### src/rtl/thejesvinii_axi.sv
// Tiny Tapeout wrapper: 16 x 4-bit register file behind a simplified AXI-Lite slave,
// with the last read value shown on a 7-segment digit. Define SEG_INVERT_EN for active-low segments.
module thejesvinii_axi #(
    parameter int ADDR_W = 4,
    parameter int DATA_W = 4
) (
    input  logic       clk,
    input  logic       rst_n,
    input  logic       ena,
    input  logic [7:0] ui_in,
    input  logic [7:0] uio_in,
    output logic [7:0] uio_out,
    output logic [7:0] uio_oe,
    output logic [7:0] uo_out
);

    localparam int DEPTH = 1 << ADDR_W;

`ifdef SEG_INVERT_EN
    localparam logic [6:0] SEG_MASK = 7'h7F;
`else
    localparam logic [6:0] SEG_MASK = 7'h00;
`endif

    typedef enum logic { R_IDLE, R_DATA } rd_state_e;
    typedef enum logic { W_IDLE, W_RESP } wr_state_e;

    rd_state_e         rd_state_q;
    wr_state_e         wr_state_q;
    logic [DATA_W-1:0] mem_q [DEPTH];
    logic [6:0]        seg_q;

    logic [ADDR_W-1:0] addr;
    logic [DATA_W-1:0] wdata;
    logic              arvalid, rready, awvalid, wvalid;
    logic              wr_fire_d, rd_fire_d;
    logic              arready, rvalid, aw_w_ready;
    logic              unused_ok;

    assign addr    = ui_in[ADDR_W-1:0];
    assign wdata   = ui_in[4 +: DATA_W];
    assign arvalid = uio_in[0];
    assign rready  = uio_in[1];
    assign awvalid = uio_in[2];
    assign wvalid  = uio_in[3];
    assign unused_ok = &{1'b0, ena, uio_in[7:4]};

    // The address bus is shared, so a write handshake on this edge blocks the read.
    assign wr_fire_d  = (wr_state_q == W_IDLE) && awvalid && wvalid;
    assign rd_fire_d  = (rd_state_q == R_IDLE) && arvalid && !wr_fire_d;

    assign arready    = (rd_state_q == R_IDLE) && !wr_fire_d;
    assign rvalid     = (rd_state_q == R_DATA);
    assign aw_w_ready = (wr_state_q == W_IDLE);

    assign uio_out = {aw_w_ready, aw_w_ready, rvalid, arready, 4'b0000};
    assign uio_oe  = 8'hF0;
    assign uo_out  = {1'b0, seg_q};

    function automatic logic [6:0] hex7(input logic [3:0] v);
        logic [6:0] s;
        case (v)
            4'h0: s = 7'h3F;
            4'h1: s = 7'h06;
            4'h2: s = 7'h5B;
            4'h3: s = 7'h4F;
            4'h4: s = 7'h66;
            4'h5: s = 7'h6D;
            4'h6: s = 7'h7D;
            4'h7: s = 7'h07;
            4'h8: s = 7'h7F;
            4'h9: s = 7'h6F;
            4'hA: s = 7'h77;
            4'hB: s = 7'h7C;
            4'hC: s = 7'h39;
            4'hD: s = 7'h5E;
            4'hE: s = 7'h79;
            default: s = 7'h71;
        endcase
        return s;
    endfunction

    // Display is stored already decoded, so uo_out comes straight from a register.
    always_ff @(posedge clk or negedge rst_n) begin
        if (!rst_n) begin
            rd_state_q <= R_IDLE;
            wr_state_q <= W_IDLE;
            seg_q      <= 7'h3F ^ SEG_MASK;
            for (int i = 0; i < DEPTH; i++) begin
                mem_q[i] <= '0;
            end
        end else begin
            case (wr_state_q)
                W_IDLE: begin
                    if (wr_fire_d) begin
                        mem_q[addr] <= wdata;
                        wr_state_q  <= W_RESP;
                    end
                end
                default: wr_state_q <= W_IDLE;
            endcase

            case (rd_state_q)
                R_IDLE: begin
                    if (rd_fire_d) begin
                        seg_q      <= hex7(4'(mem_q[addr])) ^ SEG_MASK;
                        rd_state_q <= R_DATA;
                    end
                end
                default: begin
                    if (rready) begin
                        rd_state_q <= R_IDLE;
                    end
                end
            endcase
        end
    end

endmodule

### config.mk
export PLATFORM = asap7
export DESIGN_NAME = thejesvinii_axi
export DESIGN_NICKNAME = d
export VERILOG_FILES = /design/src/rtl/thejesvinii_axi.sv
export SDC_FILE = /design/constraint.sdc
export NUM_CORES = 1
export LEC_CHECK = 0
export BUFFER_PORTS_ARGS = -buffer_cell BUFx2_ASAP7_75t_R
export CORE_ASPECT_RATIO = 1.5
export CORE_MARGIN = 2
export CORE_UTILIZATION = 43
export CORNER = BC
export DETAILED_ROUTE_END_ITERATION = 8
export GPL_TIMING_DRIVEN = 0
export PLACE_DENSITY_LB_ADDON = 0.12
export SLEW_MARGIN = 20
export SYNTH_ARGS = -nofsm -noshare
export SYNTH_HDL_FRONTEND = slang
export SYNTH_SLANG_ARGS = --single-unit
### constraint.sdc
# times in ps, capacitances in fF
create_clock -name clk -period 270 [get_ports clk]
set_input_delay 0 -clock clk [delete_from_list [all_inputs] [get_ports clk]]
set_output_delay 0 -clock clk [all_outputs]
set_load 2 [all_outputs]
---- Yosys cells after proc, flatten, opt, wreduce, memory -nomap -nowiden ----
Memory sizes are Yosys's and may differ from the RTL's. A register that Yosys moved wholly into a read port is not among the register bits.
Index checks and enable logic that the tools add are counted.
word-level totals
  flip-flop bits (word level) ............. 66
  memory bits (read-only) ................. 112
  input port bits ......................... 19
  output and inout port bits .............. 24
  word-level logic and storage cells ...... 45
  memories kept ........................... 1
memory list
  memory            depth  bits a word  read ports  clocked after Yosys merged registers in  write ports  RTL line  source
  (name not given)  16     7            1           1                                        0            62        case (v)
operators by class
  order comparisons ....................... 2
  muxes and demuxes ....................... 11
  bitwise gates (word level) .............. 3
  reductions and logical operators ........ 10
operators by type and width
  kind                                                       number
  bitwise mux 64 bit                                         1
  binary-select mux 4 bit (select 4 bit)                     1
  demux 4 bit (select 4 bit)                                 1
  2-to-1 mux 4 bit                                           3
  logical AND 1 bit                                          6
  greater-or-equal comparator 5 bit (second input constant)  1
  < comparator 5 x 1 -> 1 bit (second input constant)        1
  2-to-1 mux 1 bit                                           5
  NOT 4 -> 5 bit                                             1
  AND reduction 2 bit                                        2
  logical NOT 1 bit                                          2
  NOT 1 bit                                                  2

---- Logic depth before layout (Yosys ltp) ----
Gate-level depths: netlist (run 1).
  word-level depth ........................ 7
  mapped depth ............................ 10
  mapped depth without buffers ............ 7

---- Worst setup path before layout (run 1) ----
Ideal clock, no wire load.
  kind .................................... register to register
  start ................................... reg mem_q[26] in the netlist's numbering
  end ..................................... reg seg_q[1]
  library setup time ...................... 15.3 ps
  arrival ................................. 194.2 ps
  data required time ...................... 254.7 ps
  slack ................................... 60.6 ps
  stages on the path, launching flop included .. 9
  path buffers ............................ 1
  clock period less this slack ............ 209.4 ps
  path through ............................ DFFASRHQNx1 -> NAND2x1 -> OA211x2 -> OA33x2 -> AND3x1 -> BUFx3 -> AND4x1 -> OR4x1 -> OAI21x1
between the ends
  cells in the longest elaborated chain, start to end .. 3
ends and longest elaborated chain
  item                                                 RTL line  source
  start: declaration                                   30        logic [DATA_W-1:0] mem_q [DEPTH];
  start signal: indexed assignment                     96        mem_q[addr] <= wdata;
  binary-select mux 4 bit (select 4 bit)               106       seg_q <= hex7(4'(mem_q[addr])) ^ SEG_MASK;
  2-to-1 mux 4 bit (implied by the code) (2 in a row)  106
  end: declaration                                     31        logic [6:0] seg_q;
No other way between the ends. The select of a mux whose other input is x is not followed.
A chain may end at the register's enable or synchronous reset.

---- Final worst setup path (run 1) ----
  start ................................... reg wr_state_q
  end ..................................... reg mem_q[34] in the netlist's numbering
between the ends
  cells in the longest elaborated chain, start to end .. 4
ends and longest elaborated chain
  item                                      RTL line  source
  start: declaration                        29        wr_state_e wr_state_q;
  start signal: assignment                  87        wr_state_q <= W_IDLE;
  start signal: assignment                  97        wr_state_q <= W_RESP;
  start signal: assignment                  100       default: wr_state_q <= W_IDLE;
  NOT 1 bit (no source line) (*)            -
  logical AND 1 bit (2 in a row)            49        assign wr_fire_d = (wr_state_q == W_IDLE) && awvalid && wvalid;
  AND reduction 2 bit (no source line) (*)  -
Every way passes the cells marked *; elsewhere a longest branch is shown, timed or not.

==> impl_results.md, run 1 <==
* Vias/cell at 6.268
* Fmax achieved at about 4200 MHz
* Largest cells by area after synthesis: DFFASRHQNx1, NAND2x1, OA211x2
* Vias in the first global route at ~4.0k
* Postcts setup bufs at 0
* # setup viols final at 0
* RePlAce Congestion at 0.6135
* Core area at about 140 um2
* CTS buffer count at 9
* Final Cycle Share at 87.68%
* DIE HEIGHT at 18.65 um
* DIE AREA at approximately 260 um2
* I/O Buffers at 23
* Max Cap Viol at 0
* Leakage at 37.38 nW
* Site Rows at 53
* Largest family of logic cells by synthesized area: simple AND/OR/NAND/NOR gates
* VDD IR-drop max at 5.301 mV
* Compound-gate portion of the synthesized area at 21.30%
* Drt drc at 0
* RSZ-0062 raised after global routing: false
* CP Class: reg -> reg
* Worst min-delay path class: in -> reg
* First-pass GRT wire length at around 2100 um
* Total grt overflow at 0
* Register area share after synthesis at 44.97%
* Via Count at 4463
* Clock sink total at 73
* Post-DP HPWL at between 900 and 1000 um
* Pin count of the biggest net entering global routing at 74
* Data required time at the worst endpoint at 305 ps
* Mapped Avg Cell Area at 0.1362 um2
* Clock Latency Late Sink at roughly 48 ps
* Simple-Gate Fraction of Synth Area at 22.96%
* Final Hold Fails at 0
* Status: completed
* Ys async rst share at 100.0%
* Crit-path max FO at 8
* Antenna viol nets, final at 0
* Initial Util at 44.49%
* Gate Count Post-Synth at approximately 450
* Pwr Density at about 17000 mW/mm2
* Count of different cell masters after synthesis at 34
* Total track usage at approximately 6.5%
* Adder-Cell Fraction of Synth Area at less than 1%
* Clock Pin Slew Worst Setup and Hold Paths at around 18 ps
* Starting DRT DRC Count at 110
* Worst slew pin tran at 59.83 ps
* DIE WIDTH at 13.77 um
* Critical Path End Type: flip-flop
* # IOs at 43
* WL/cell at 1.935 um
* Pre-CTS WS at 23.16 ps
* Fin nets at 620
* Synth area leader: DFFASRHQNx1
* Startpoint types: flip-flop
* CTS H-tree depth at 3
* Share of the synthesized area in the top cell type at 44.97%
* Final worst setup slack at 33.26 ps
* #FFs+latches synth at 73
* Detailed Routing Iterations Pass 1 at 4
* Clock skew at 3.556 ps
* Crit path time final at 236.7 ps
* Antenna cells at 0
* Area Overhead vs Synth at 21.20%
* Root Driver: BUFx4
* Ys Warns at 1
* CP arrival at 272 ps
* Synthesized area at 61.54 um2
* M3 WL at 696 um
* CTS tree: built
* CTS Buffer Depth at 2
* Wire length on M2 at roughly 530 um
* Top_reg_cell synth: DFFASRHQNx1
* XOR/XNOR share of the synthesized area at 0.2606%
* TNS Setup at 0 ps
* Slew Limit Fails at 0
* Share of cells above drive strength 1 at 34.16%
* M4 wire length at 121 um
* WL final at roughly 1400 um
* Slew headroom at 81.30%
worst max-delay path, cell delays in order (launching register included):
cell and delay (ps):
DFFASRHQNx1 49, NAND3x1 25, BUFx2 18, INVx1 17, AND3x1 18, BUFx2 21, AND3x1 16, BUFx2 22
NOR2x1 10, AO21x1 12, BUFx2 13
registers in the layout, indices dropped and copies added (netlist names):
register and flops:
mem_q 64, seg_q 7, rd_state_q 1, wr_state_q 1
power by group:
part / leakage [nW] / switching, W / internal [W] / total (W)
clock network: 1.47 / 0.000140 / 0.000161 / 0.000302
registers: 8.91 / 0.0000701 / 0.000500 / 0.000570
logic: 27.0 / 0.000194 / 0.000230 / 0.000423
Yosys cell counts (6+ instances only):
cell type    count
NOR2x1          36
INVx1           48
OA211x2         33
NAND2x1         69
AND2x2           9
AO21x1          42
OR3x1           11
DFFASRHQNx1     73
OA21x2          35
BUFx3            6
AND3x1          13
BUFx2           39
what timing repair did:
action | in CTS | in global routing
endpoints found under the hold margin | 31 | 41
hold buffers | 24 | 5
endpoints found under the setup margin | 0 | 0
gates resized for setup | 0 | 0
through the flow:
step / area [um2] / utilization (%) / hold slack (ps) / cells / power [W]
after floorplan: 65.22 / - / -25.79 / 536 / 0.0009161
after detailed placement: 69.98 / 50.60 / 7.926 / 665 / 0.0009859
after global routing: 74.59 / 53.93 / 0.6554 / 712 / 0.001336
final: 74.59 / 53.93 / 1.618 / 712 / 0.001295
after CTS: 73.59 / 53.20 / 0.2962 / 705 / 0.001296
after global placement: 69.98 / 50.60 / 7.788 / 665 / 0.0009822
final cells by class:
type	count	area (um2)
tie	86	3.762
buffer	49	4.155
fill	772	63.73
inverter	48	2.100
clock buffer	15	1.779
timing repair buffer	54	4.432
sequential	73	27.67
multi-input combinational	280	27.53
clock inverter	1	0.07290
tap	106	3.091
routing by layer:
metal	global-route usage (%)	part of all wire [%]
M2	14.83	38
M3	13.56	51
M4	1.483	8.8
M5	1.780	2.5
M6	0	0
M7	0	0
cell families after synthesis:
| group | Yosys count |
|---|---|
| compound gates | 124 |
| other cells | 2 |
| buf+inv | 97 |
| xor+xnor | 1 |
| fa+ha+maj | 1 |
| flops | 73 |
| simple gates | 154 |
worst paths after layout:
check | start | end | slack [ps] | cells after the start
min in group asynchronous | rst_n | rd_state_q$_DFF_PN0_ | 2 | 5
setup reg to reg | wr_state_q$_DFF_PN0_ | mem_q[34]$_DFFE_PN0P_ | 33 | 10
hold reg to reg | seg_q[1]$_DFFE_PN1P_ | seg_q[1]$_DFFE_PN1P_ | 38 | 1
max in group asynchronous | rst_n | mem_q[8]$_DFFE_PN0P_ | 212 | 7
hold / removal | ui_in[5] | mem_q[5]$_DFFE_PN0P_ | 2 | 4
setup / recovery | wr_state_q$_DFF_PN0_ | mem_q[34]$_DFFE_PN0P_ | 33 | 10
placed cells by master (no fill, tap or decap), types with 3 or more instances in the layout:
master / instances
BUFx3: 6
TIEHIx1: 77
OA33x2: 4
AND3x1: 13
AND4x1: 4
OA21x2: 35
BUFx4: 9
NAND2x1: 69
OA211x2: 33
NAND3x1: 3
AO21x1: 42
DFFASRHQNx1: 73
TIELOx1: 9
OR4x1: 5
OR3x1: 11
INVx1: 48
OAI22x1: 3
BUFx2: 94
AND2x2: 9
NOR2x1: 36
Note: power is estimated with default switching activity, not from simulation.
==> run 2, diff against run 1 <==
--- a/config.mk
+++ b/config.mk
@@ -8,7 +8,7 @@
 export BUFFER_PORTS_ARGS = -buffer_cell BUFx2_ASAP7_75t_R
 export CORE_ASPECT_RATIO = 1.5
 export CORE_MARGIN = 2
-export CORE_UTILIZATION = 43
+export CORE_UTILIZATION = 57
 export CORNER = BC
 export DETAILED_ROUTE_END_ITERATION = 8
 export GPL_TIMING_DRIVEN = 0
==> run 2 against run 1 <==
  * Design area down 0.65%
  * Power down 1.3%
  * Combinational power is essentially flat
==> impl_results.md, run 2 (synthesis results as in run 1) <==
* Initial Util at 58.82% (+14 points)
* Total grt overflow at 0 (unchanged)
* RSZ-0062 raised after global routing: false
* TNS Setup at 0 ps (unchanged)
* Post-CTS Resized at 0 (unchanged)
* Clock Pin Slew Worst Setup and Hold Paths at 18 ps (about the same)
* Max Cap Viol at 0 (unchanged)
* Fin nets at 621 (+0.16%)
* RR Startpoint: wr_state_q$_DFF_PN0_
* CTS buffer count at 9 (unchanged)
* Max reg flops at 64 (unchanged)
* I/O Buffers at 23 (unchanged)
* Root Driver: BUFx4
* Worst min-delay path class: in -> async
* Antenna viol nets, final at 0 (unchanged)
* Dpl cells at 651 (-2.1%)
* Total track usage at 7.823% (+1.3 points)
* CP arrival at 273 ps (about the same)
* Crit-path max FO at 8 (unchanged)
* # setup viols final at 0 (unchanged)
* Starting DRT DRC Count at 180 (+64%)
* VDD IR-drop max at 3.919 mV (-26%)
* Worst slew pin tran at 60.78 ps (+0.9455 ps)
* # IOs at 43 (unchanged)
* Critical Path End Type: flip-flop
* DIE WIDTH at 12.48 um (-9.3%)
* Area Overhead vs Synth at 20.42%
* Register name with the most flops: mem_q
* Commonest cells after routing, fill and taps aside: BUFx2, TIEHIx1, DFFASRHQNx1
* Site Rows at 46 (-13%)
* Pin count of the biggest net entering global routing at 74 (unchanged)
* First-pass GRT wire length at 2102 um (-2.0%)
* Crit path time final at 239.2 ps (+2.420 ps)
* Final Cycle Share at 88.58% (+0.90 points)
* Final std cells w/o fill at 699 (-1.8%)
* Via Count at 4500 (+0.83%)
* Multi-input gate area at 27.53 um2 (unchanged)
* WL final at 1312 um (-4.8%)
* Slew headroom at 81.01% (-0.30 points)
* Filler Cell Count at 589 (-24%)
* Core area at 104.6 um2 (-24%)
* Clock skew at 3.226 ps (-0.3302 ps)
* Share of cells above drive strength 1 at 34.27% (+0.11 points)
* CTS Buffer Depth at 2 (unchanged)
* Drt drc at 0 (unchanged)
* FF+latch area at 27.67 um2 (unchanged)
* R2R Setup Slk at 31 ps (-2 ps)
* Vias/cell at 6.438 (+2.7%)
* CP Class: reg -> reg
* Final Hold Fails at 0 (unchanged)
* Status: completed
* Data required time at the worst endpoint at 304 ps (about the same)
* Post-DP HPWL at 916.6 um (-5.4%)
* CTS tree: built
* Worst R2R Path Depth at 10 (unchanged)
* Utilization after layout at 70.83% (+17 points)
* CTS H-tree depth at 3 (unchanged)
* Postcts setup bufs at 0 (unchanged)
* Largest registers: mem_q x64, seg_q x7
* RePlAce Congestion at 0.5732 (-6.6%)
* Cts hold-fix bufs at 26 (+8.3%)
* Pwr Density at 17250 mW/mm2 (-0.67%)
* R2r endpoint: mem_q[34]$_DFFE_PN0P_
* Antenna cells at 0 (unchanged)
* WL/cell at 1.877 um (-3.0%)
* DIE HEIGHT at 16.73 um (-10%)
* Vias in the first global route at 4193 (+5.1%)
* Clock Latency Late Sink at 48 ps (about the same)
* Detailed Routing Iterations Pass 1 at 4 (unchanged)
* Commonest non-fill, non-tap cell in the layout: BUFx2
* Fmax achieved at 4181 MHz (-1.0%)
* Slew Limit Fails at 0 (unchanged)
* Startpoint types: flip-flop
* Leakage at 37.28 nW (-0.28%)
* Clock sink total at 73 (unchanged)
* DIE AREA at 208.8 um2 (-19%)
==> run 2: cell count changes in the layout (fill, tap and decap cells not counted), sizes merged <==
cell / previous run / this run
INV: 49 / 52
BUF: 118 / 116
==> run 2: layer usage <==
layer / global-route usage (%) / wire length, um / up-vias
M6: 0 / 0 / 0
M2: 17.34 / 426 / 2433
M7: 0 / 0 / -
M5: 2.467 / 46 / 0
M4: 2.196 / 155 / 47
M3: 16.03 / 683 / 319
M1: - / - / 1701
==> run 2: metrics by stage <==
stage | hold WS [ps] | total power, W | setup WS (ps) | cell area [um2]
6_report | 2.119 | 0.001278 | 30.84 | 74.11
5_1_grt | 2.389 | 0.001319 | 25.12 | 74.11
4_1_cts | 2.129 | 0.001274 | 33.56 | 73.18
3_5_place_dp | 8.169 | 0.0009857 | 27.17 | 69.58
3_3_place_gp | 7.722 | 0.0009792 | 29.65 | 69.58
2_1_floorplan | -25.79 | 0.0009161 | 60.58 | 65.22
==> run 2: power breakdown <==
part	switching (W)	total (W)	internal (W)	leakage, nW
Clock	0.000148	0.000282	0.000134	1.32
Sequential	0.0000718	0.000572	0.000500	8.91
Combinational	0.000194	0.000425	0.000231	27.0
Total	0.000414	0.00128	0.000864	37.3
==> run 2: layout make-up <==
type,count,share of cell area (%)
Buffer,49,5.607
Clock buffer,12,1.889
Clock inverter,4,0.4131
Inverter,48,2.833
Multi-Input combinational cell,280,37.14
Sequential cell,73,37.34
Tap cell,92,3.620
Tie cell,86,5.076
Timing Repair Buffer,55,6.079
==> run 2: worst max-delay path by stage <==
| stage | from | to | slack, ps |
|---|---|---|---|
| floorplan | mem_q[26]$_DFFE_PN0P_ | seg_q[1]$_DFFE_PN1P_ | 61 |
| global placement | ui_in[1] | seg_q[1]$_DFFE_PN1P_ | 30 |
| detailed placement | ui_in[1] | seg_q[1]$_DFFE_PN1P_ | 27 |
| CTS | wr_state_q$_DFF_PN0_ | mem_q[34]$_DFFE_PN0P_ | 34 |
| global route | wr_state_q$_DFF_PN0_ | mem_q[34]$_DFFE_PN0P_ | 25 |
| finish | wr_state_q$_DFF_PN0_ | mem_q[34]$_DFFE_PN0P_ | 31 |
==> run 2: critical path: stages (launching register included) <==
cell and delay (ps):
DFFASRHQNx1 49, NAND3x1 25, BUFx2 19, INVx1 17, AND3x1 18, BUFx2 21
AND3x1 16, BUFx2 22, NOR2x1 10, AO21x1 12, BUFx2 13
